**src/rtl/svn_pkg.sv**
```systemverilog
// Shared constants for the seven-segment display path: active-high hex glyphs,
// the all-off pattern and the output polarity helper.
package svn_pkg;

   localparam logic [6:0] SEG_BLANK = 7'h00;

   // Bit order {g,f,e,d,c,b,a}, 1 = segment lit.
   localparam logic [6:0] GLYPH [16] = '{
      7'h3F, 7'h06, 7'h5B, 7'h4F, 7'h66, 7'h6D, 7'h7D, 7'h07,
      7'h7F, 7'h6F, 7'h77, 7'h7C, 7'h39, 7'h5E, 7'h79, 7'h71
   };

   function automatic logic [6:0] seg_pol(input logic [6:0] seg_hi, input bit active_low);
      return active_low ? ~seg_hi : seg_hi;
   endfunction

endpackage

```
**src/rtl/svn_hex_decoder.sv**
```systemverilog
// Combinational nibble-to-glyph decoder with a forced-blank input.
module svn_hex_decoder
   import svn_pkg::*;
(
   input  logic [3:0] i_value,
   input  logic       i_blank,
   output logic [6:0] o_seg
);

   // NOTE: every output of an always_comb gets a default first, so no path can infer a latch.
   always_comb begin
      o_seg = GLYPH[i_value];
      if (i_blank) o_seg = SEG_BLANK;
   end

endmodule

```
**src/rtl/svn_display_mux.sv**
```systemverilog
// Time-multiplexed seven-segment scanner with periodic/forced snapshots,
// decimal point, leading-zero blanking and whole-display blink.
module svn_display_mux
   import svn_pkg::*;
#(
   parameter  int NUM_DIGITS = 4,
   parameter  int SCAN_DIV   = 48000,
   parameter  int UPDATE_DIV = 6000000,
   parameter  bit ACTIVE_LOW = 1'b1,
   localparam int IW         = (NUM_DIGITS > 2) ? $clog2(NUM_DIGITS) : 1
) (
   input  logic                    clk,
   input  logic                    rst_n,
   input  logic [4*NUM_DIGITS-1:0] digits_in,
   input  logic [IW-1:0]           dp_pos,
   input  logic                    dp_en,
   input  logic                    blank_lz,
   input  logic                    blink_en,
   input  logic                    load,
   output logic [NUM_DIGITS-1:0]   en,
   output logic [6:0]              svn_conf,
   output logic                    DP,
   output logic                    update_tick
);

   localparam int SW = $clog2(SCAN_DIV);
   localparam int UW = $clog2(UPDATE_DIV);
   localparam logic [SW-1:0] SCAN_LAST = SW'(SCAN_DIV - 1);
   localparam logic [UW-1:0] UPD_LAST  = UW'(UPDATE_DIV - 1);
   localparam logic [IW-1:0] IDX_LAST  = IW'(NUM_DIGITS - 1);

   logic [SW-1:0]           r_scan_cnt;
   logic [UW-1:0]           r_upd_cnt;
   logic [IW-1:0]           r_idx;
   logic                    r_phase;
   logic [4*NUM_DIGITS-1:0] r_digits;
   logic [IW-1:0]           r_dp_pos;
   logic                    r_dp_en;
   logic                    r_tick;
   logic [NUM_DIGITS-1:0]   r_en;
   logic [6:0]              r_seg;
   logic                    r_dp;

   logic                    w_scan_wrap;
   logic                    w_upd_tc;
   logic                    w_snap;
   logic [3:0]              w_nib;
   logic [IW-1:0]           w_eff_pt;
   logic [NUM_DIGITS-1:0]   w_tail_zero;
   logic                    w_blink_off;
   logic                    w_lz_blank;
   logic                    w_dp_hi;
   logic [6:0]              w_seg_hi;
   logic [NUM_DIGITS-1:0]   w_onehot;

   assign w_scan_wrap = (r_scan_cnt == SCAN_LAST);
   assign w_upd_tc    = (r_upd_cnt == UPD_LAST);
   assign w_snap      = w_upd_tc | load;

   // NOTE: sequential state uses non-blocking assignments so every register samples pre-edge values.
   always_ff @(posedge clk or negedge rst_n) begin
      if (!rst_n) begin
         r_scan_cnt <= '0;
         r_upd_cnt  <= '0;
         r_idx      <= '0;
         r_phase    <= 1'b0;
         r_digits   <= '0;
         r_dp_pos   <= '0;
         r_dp_en    <= 1'b0;
         r_tick     <= 1'b0;
      end else begin
         r_scan_cnt <= w_scan_wrap ? '0 : r_scan_cnt + SW'(1);
         if (w_scan_wrap) r_idx <= (r_idx == IDX_LAST) ? '0 : r_idx + IW'(1);
         r_upd_cnt <= w_snap ? '0 : r_upd_cnt + UW'(1);
         if (w_snap) begin
            r_digits <= digits_in;
            r_dp_pos <= dp_pos;
            r_dp_en  <= dp_en;
         end
         // Only the free-running period drives blink; a forced load leaves the phase alone.
         if (w_upd_tc) r_phase <= ~r_phase;
         r_tick <= w_snap;
      end
   end

   // w_tail_zero[k] = snapshot digits k..NUM_DIGITS-1 are all zero.
   always_comb begin
      logic zero_run;
      zero_run    = 1'b1;
      w_tail_zero = '0;
      for (int k = NUM_DIGITS - 1; k >= 0; k--) begin
         zero_run       = zero_run & (r_digits[4*k +: 4] == 4'h0);
         w_tail_zero[k] = zero_run;
      end
   end

   assign w_nib       = r_digits[4*int'(r_idx) +: 4];
   assign w_eff_pt    = r_dp_en ? r_dp_pos : '0;
   assign w_blink_off = blink_en & r_phase;
   assign w_lz_blank  = blank_lz & (r_idx > w_eff_pt) & w_tail_zero[r_idx];
   assign w_dp_hi     = r_dp_en & (r_idx == r_dp_pos) & ~w_blink_off & ~w_lz_blank;

   always_comb begin
      w_onehot = '0;
      if (!w_blink_off) w_onehot[r_idx] = 1'b1;
   end

   svn_hex_decoder u_dec (
      .i_value (w_nib),
      .i_blank (w_lz_blank | w_blink_off),
      .o_seg   (w_seg_hi)
   );

   // Enable, segments and DP share one register stage so they always switch on the same edge.
   always_ff @(posedge clk or negedge rst_n) begin
      if (!rst_n) begin
         r_en  <= ACTIVE_LOW ? '1 : '0;
         r_seg <= seg_pol(SEG_BLANK, ACTIVE_LOW);
         r_dp  <= ACTIVE_LOW;
      end else begin
         r_en  <= ACTIVE_LOW ? ~w_onehot : w_onehot;
         r_seg <= seg_pol(w_seg_hi, ACTIVE_LOW);
         r_dp  <= w_dp_hi ^ ACTIVE_LOW;
      end
   end

   assign en          = r_en;
   assign svn_conf    = r_seg;
   assign DP          = r_dp;
   assign update_tick = r_tick;

endmodule

```
**config.mk**
```make
export PLATFORM = ihp-sg13g2
export DESIGN_NAME = svn_display_mux
export DESIGN_NICKNAME = d
export VERILOG_FILES = /design/src/rtl/svn_pkg.sv /design/src/rtl/svn_hex_decoder.sv /design/src/rtl/svn_display_mux.sv
export SDC_FILE = /design/constraint.sdc
export NUM_CORES = 1
export LEC_CHECK = 0
export BUFFER_PORTS_ARGS = -buffer_cell sg13g2_buf_2
export CELL_PAD_IN_SITES_DETAIL_PLACEMENT = 2
export CELL_PAD_IN_SITES_GLOBAL_PLACEMENT = 2
export CORE_UTILIZATION = 36
export CTS_BUF_LIST = sg13g2_buf_4 sg13g2_buf_8 sg13g2_buf_16
export DETAILED_ROUTE_END_ITERATION = 10
export PLACE_DENSITY_LB_ADDON = 0.3
export SYNTH_ARGS = -nofsm -noshare
export SYNTH_HDL_FRONTEND = slang
export SYNTH_HIERARCHICAL = 1
export SYNTH_SLANG_ARGS = --single-unit
export TNS_END_PERCENT = 5
```
**constraint.sdc**
```tcl
create_clock -name clk -period 1.49 [get_ports clk]
set_input_delay 0.3725 -clock clk [delete_from_list [all_inputs] [get_ports clk]]
set_output_delay 0.3725 -clock clk [all_outputs]
set_load 0.01 [all_outputs]
```
=== Word-level counts from Yosys, hierarchy flattened ===
Memories as Yosys holds them, arrays and structs flattened.
Cells that the tools add are included.

* Add/sub/neg operators: 3
* $lt $le $gt $ge: 4
* Equality and inequality tests: 4
* Shift-type cells: 1
* Muxes and demuxes: 12
* Bitwise operators: 18
* Reduce and logical (&&, ||, !) cells: 5

{| class="wikitable"
|+ Operators by type and width
! operator !! number
|-
| adder 23 x 1 -> 23 bit (second input constant) || 1
|-
| == test 23 bit (second input constant) || 1
|-
| 2-to-1 mux 23 bit || 1
|-
| 2-to-1 mux 7 bit || 3
|-
| adder 16 x 1 -> 16 bit (second input constant) || 1
|-
| == test 16 bit (second input constant) || 1
|-
| logical NOT 4 bit || 4
|-
| 2-to-1 mux 16 bit || 1
|-
| indexed part select 16 x 5 -> 4 bit || 1
|-
| AND 1 bit || 9
|-
| inverter 7 bit || 1
|-
| greater-or-equal comparator 5 bit (second input constant) || 1
|-
| inverter 4 -> 5 bit || 1
|-
| 2-to-1 mux 2 bit || 2
|-
| 2-to-1 mux 4 bit || 1
|-
| inverter 1 bit || 4
|-
| inverter 4 bit || 1
|-
| less-than comparator 2 x 3 -> 1 bit (second input constant) || 1
|-
| adder 2 x 1 -> 2 bit (second input constant) || 1
|-
| binary-select mux 1 bit (select 2 bit) || 1
|-
| demux 1 bit (select 2 bit) || 1
|-
| == test 2 bit || 1
|-
| == test 2 bit (second input constant) || 1
|-
| greater-or-equal comparator 2 x 1 -> 1 bit (second input constant) || 1
|-
| 4 further kinds || 6
|}

* Flip-flop bits (word level): 74
* Memory bits (read-only): 112
* Bits of input ports: 24
* Output and inout bits: 13
* Logic and storage cells: 59
* Memories kept: 1

{| class="wikitable"
|+ Memories
! name !! words !! bits a word !! rd ports !! clocked after Yosys merged registers in !! write ports !! RTL line !! source
|-
| (name not given) || 16 || 7 || 1 || 0 || 0 || svn_hex_decoder.sv:12 || <nowiki>o_seg = GLYPH[i_value];</nowiki>
|}

=== Depth between registers and ports, before layout ===
* Depth in word-level cells: 10
* Gate-level depth with buffers: 7
* Gate-level depth less buffers: 6

=== Hierarchy ===
Netlist, hierarchy kept.

{| class="wikitable"
|+ Modules (own cells, without submodules)
! module !! instances !! cells each !! area each (um^2)
|-
| svn_display_mux || 1 || 274 || 5855.0
|-
| svn_hex_decoder || 1 || 31 || 350.2
|}

=== Worst setup path before layout ===
No wires, ideal clock.

* Path kind: register to register
* Start point: register r_upd_cnt[0]
* End point: register r_upd_cnt[10]
* Library setup time: 120 ps
* Arrival time: 1240 ps
* Required time: 1370 ps
* Setup slack: 130 ps
* Stages on the path, launching flop included: 8
* Buffers on the path: 2
* Period minus slack after synthesis: 1360 ps
* Cells stage by stage: dfrbpq_1 nand4_1 nor2_2 nand3_1 o21ai_1 buf_2 buf_2 nor2_1

* Cells in the longest elaborated chain, start to end: 3
* Elaborated cells on any way between the ends: 4
* Those cells by class: 1 x add/sub; 1 x eq/ne; 1 x mux; 1 x bitwise

{| class="wikitable"
|+ Ends and longest elaborated chain
! item !! RTL line !! source
|-
| from (decl) || svn_display_mux.sv:33 || <nowiki>logic [UW-1:0] r_upd_cnt;</nowiki>
|-
| from (signal assigned) || svn_display_mux.sv:74 || <nowiki>r_upd_cnt <= w_snap ? '0 : r_upd_cnt + UW'(1);</nowiki>
|-
| parallel branches: the longest is 2 deep, another holds adder 23 x 1 -> 23 bit || - ||
|-
| 2-to-1 mux 23 bit (*) || svn_display_mux.sv:74 ||
|}

Every way passes the cells marked *.
A chain may end at the register's enable or synchronous reset.

=== Worst setup path in the final report ===
* Start point: register r_upd_cnt[22]
* End point: register r_digits[14]

* Cells in the longest elaborated chain, start to end: 2

{| class="wikitable"
|+ Ends and longest elaborated chain
! item !! RTL line !! source
|-
| == test 23 bit || svn_display_mux.sv:57 || <nowiki>assign w_upd_tc = (r_upd_cnt == UPD_LAST);</nowiki>
|-
| bitwise OR 1 bit || svn_display_mux.sv:58 || <nowiki>assign w_snap = w_upd_tc | load;</nowiki>
|-
| to (signal assigned) || svn_display_mux.sv:76 || <nowiki>r_digits <= digits_in;</nowiki>
|-
| to (decl) || svn_display_mux.sv:36 || <nowiki>logic [4*NUM_DIGITS-1:0] r_digits;</nowiki>
|}

Every way passes these cells.

==> results.json <==
{
  "r2r_slack_ps": 50,
  "diodes": 0,
  "fin_skew_ps": 5.12,
  "vdd_drop_max_mv": 11.9,
  "setup_viol": 0,
  "routed_via_density": 6.07,
  "cts_tree": "done",
  "place.gp.congestion": 0.460,
  "fin_setup_tns_ps": 0,
  "finalCritPeriodShare": 0.964,
  "crit_top_cell": "buf_4",
  "dieHeight_um": 166,
  "whs_ps": 87.4,
  "syn_inst": 305,
  "synth-seq-cells": 74,
  "io-pin-count": 37,
  "grt_use_total": 0.0582,
  "crit_path_start_kind": "register",
  "cts_made_buffers": 17,
  "synth.distinct_cells": 30,
  "violations": "max-fanout violations",
  "cp_max_fo": 8,
  "initial_core_util": 0.370,
  "drtAntennaViolNets": 0,
  "path_cells": "inv_1 > nor4_1 > nand4_1 > o21ai_1 > buf_4 > buf_4 > mux2_1",
  "p_comb_frac": 0.048,
  "clk_latency_ps": 460,
  "hp-class": "in2reg",
  "swShare": 0.155,
  "period_needed_ps": 1440,
  "clock-root-buffer": "buf_4",
  "multiInputGateArea_um2": 2390,
  "cp_slowest_stage_delay_ps": 220,
  "yosysWarnings": 4,
  "nets": 412,
  "n_tap_cell": 0,
  "arrival_ps": 1770,
  "netlist_area_um2": 6210,
  "powerDensity_nw_per_um2": 707,
  "status": "complete, but fails checks",
  "clock_path_buffers": 2,
  "drc": 0,
  "grt_max_degree": 17,
  "routed_wl_um": 11200,
  "clkPwrFrac": 0.433,
  "fp.dieArea_um2": 27700,
  "final_cell_mix": "dfrbpq_1 (71), buf_2 (39), nor2_1 (36), inv_1 (30), buf_1 (26)",
  "placementRows": 34,
  "dp_slack_ps": 14.4,
  "grt_pass1_vias": 2747,
  "seq_power_share": 0.520,
  "worstMarginPinSlew_ps": 357,
  "first_pass_iters": 4,
  "clkTransAtPathRegs_ps": 30,
  "max_freq_mhz": 696,
  "dpl.hpwl_um": 8360,
  "synth_area_per_cell_um2": 20.3,
  "drive_gt1_frac": 0.184,
  "power_leakage_uw": 0.613,
  "grt_overflow": 0,
  "syn_nets": 329,
  "nFillCells": 1043,
  "mostFrequentLayoutCell": "dfrbpq_1",
  "crit_path_top_delay_cell": "nand4_1",
  "grt_pass1_wl_um": 18100,
  "synth_area_leaders": "dfrbpq_1 (58%), mux2_1 (6.1%), xor2_1 (4.9%)",
  "end_kind": "register",
  "seq_area_um2": 3630,
  "portBuffers": 36,
  "die_w_um": 166,
  "drt-initial-drc-count": 108,
  "cap_violations": 0,
  "switchingPower_uw": 831,
  "h-tree-depth": 4,
  "synth_top_area_cell": "dfrbpq_1",
  "path_class": "reg2reg",
  "seq_area_frac_synth": 0.584,
  "slew_violations": 0,
  "p_int_uw": 4540,
  "detail_route.wl_per_cell_um": 28.7,
  "yosysTopAreaCellShare": 0.584,
  "cts_num_sinks": 74,
  "fanout_violations": 1,
  "num_vias": 2379,
  "hold_buffers": 0,
  "crit_required_ps": 1830,
  "antenna_found_initial": 0,
  "hold_violations": 0,
  "finalWorstSetupSlack_ps": 54.0,
  "rsz0062_at_grt": "yes",
  "core_area_um2": 16800,
  "syn2layout_area_growth_pct": 22.3,
  "relSlewSlack": 0.858
}
worst paths after layout:
kind                                          from                        to  cells past startpoint
min in group asynchronous                    rst_n   r_upd_cnt[11]$_DFF_PN0_                      2
setup reg to reg           r_upd_cnt[22]$_DFF_PN0_  r_digits[14]$_DFFE_PN0P_                      7
max in group asynchronous                    rst_n   r_upd_cnt[21]$_DFF_PN0_                      3
hold reg to reg                r_phase$_DFFE_PN0P_       r_phase$_DFFE_PN0P_                      1
setup / recovery           r_upd_cnt[22]$_DFF_PN0_  r_digits[14]$_DFFE_PN0P_                      7
hold / removal                                load    r_upd_cnt[4]$_DFF_PN0_                      2
power groups by stage:
| stage | clock [uW] | combinational [uW] | sequential [uW] |
|---|---|---|---|
| 6_report | 2320 | 256 | 2790 |
| 3_3_place_gp | 0 | 249 | 2810 |
| 4_1_cts | 2370 | 260 | 2790 |
| 5_1_grt | 2450 | 285 | 2800 |
| 3_5_place_dp | 0 | 255 | 2820 |
| 2_1_floorplan | 0 | 140 | 2800 |
routing by layer:
metal / part of all wire / vias up / global-route usage / routed length, um
Metal1: - / 1280 / - / -
Metal2: 0.61 / 1092 / 0.157 / 6800
Metal3: 0.39 / 7 / 0.0841 / 4410
Metal4: 0.0021 / 0 / 0 / 24
Metal5: 0 / - / 0 / 0
sequential cells by signal (all words and copies together), names as in the netlist:
| signal | flops |
|---|---|
| r_idx | 2 |
| r_upd_cnt | 23 |
| r_dp_pos | 2 |
| r_digits | 16 |
| r_dp_en | 1 |
| DP | 1 |
| r_scan_cnt | 16 |
| update_tick | 1 |
| r_phase | 1 |
| svn_conf | 7 |
| en | 4 |
through the flow:
stage | cells | power [uW] | area [um^2] | utilization
floorplan | 305 | 2940 | 6210 | -
global placement | 367 | 3060 | 6750 | 0.402
detailed placement | 367 | 3070 | 6750 | 0.402
CTS | 390 | 5420 | 7530 | 0.449
global route | 392 | 5540 | 7590 | 0.452
finish | 392 | 5370 | 7590 | 0.452
Yosys cell counts, drive strengths merged:
| cell | count |
|---|---|
| mux4 | 4 |
| nand4 | 10 |
| or2 | 1 |
| nand3 | 16 |
| or4 | 1 |
| a221oi | 6 |
| mux2 | 21 |
| a21oi | 2 |
| and2 | 6 |
| o21ai | 3 |
| and3 | 3 |
| xor2 | 21 |
| nor3 | 5 |
| nor4 | 9 |
| buf | 7 |
| dfrbpq | 74 |
| a22oi | 1 |
| and4 | 3 |
| nand2 | 15 |
| nand2b | 8 |
| inv | 25 |
| nor2b | 4 |
| a21o | 3 |
| nor2 | 37 |
| xnor2 | 20 |
critical path: cells and delay by family (launching register included):
kind	cells	cell delay [ps]
AO/OA/AOI/OAI	1	190
multiplexers	1	170
AND/OR/NAND/NOR	2	430
buffers and inverters	3	370
flip-flops	1	170
layout make-up:
class	count	area share
sequential	74	0.478
multi-input combinational	199	0.315
clock inverter	6	0.00430
clock buffer	17	0.0976
timing repair buffer	71	0.0854
inverter	25	0.0196
logic make-up (layout without fill, tap and decap cells):
logic type	Yosys count	in the layout	share of synthesized area
DFF	74	74	0.584
buffers and inverters	32	119	0.0330
xor gates and xnor gates	41	41	0.0959
and+or+nand+nor	118	118	0.172
AOI/OAI and AO/OA	15	15	0.0292
muxes	25	25	0.0860
timing repair:
| action | in CTS | in global routing |
|---|---|---|
| gates resized for setup | 3 | 6 |
| endpoints found under the setup margin | 23 | 31 |
| setup buffers | 0 | 2 |
| pin swaps | 3 | 4 |
| hold endpoints to repair | 0 | 0 |
| cloned | 0 | 0 |
(Power assumes the default switching activity.)
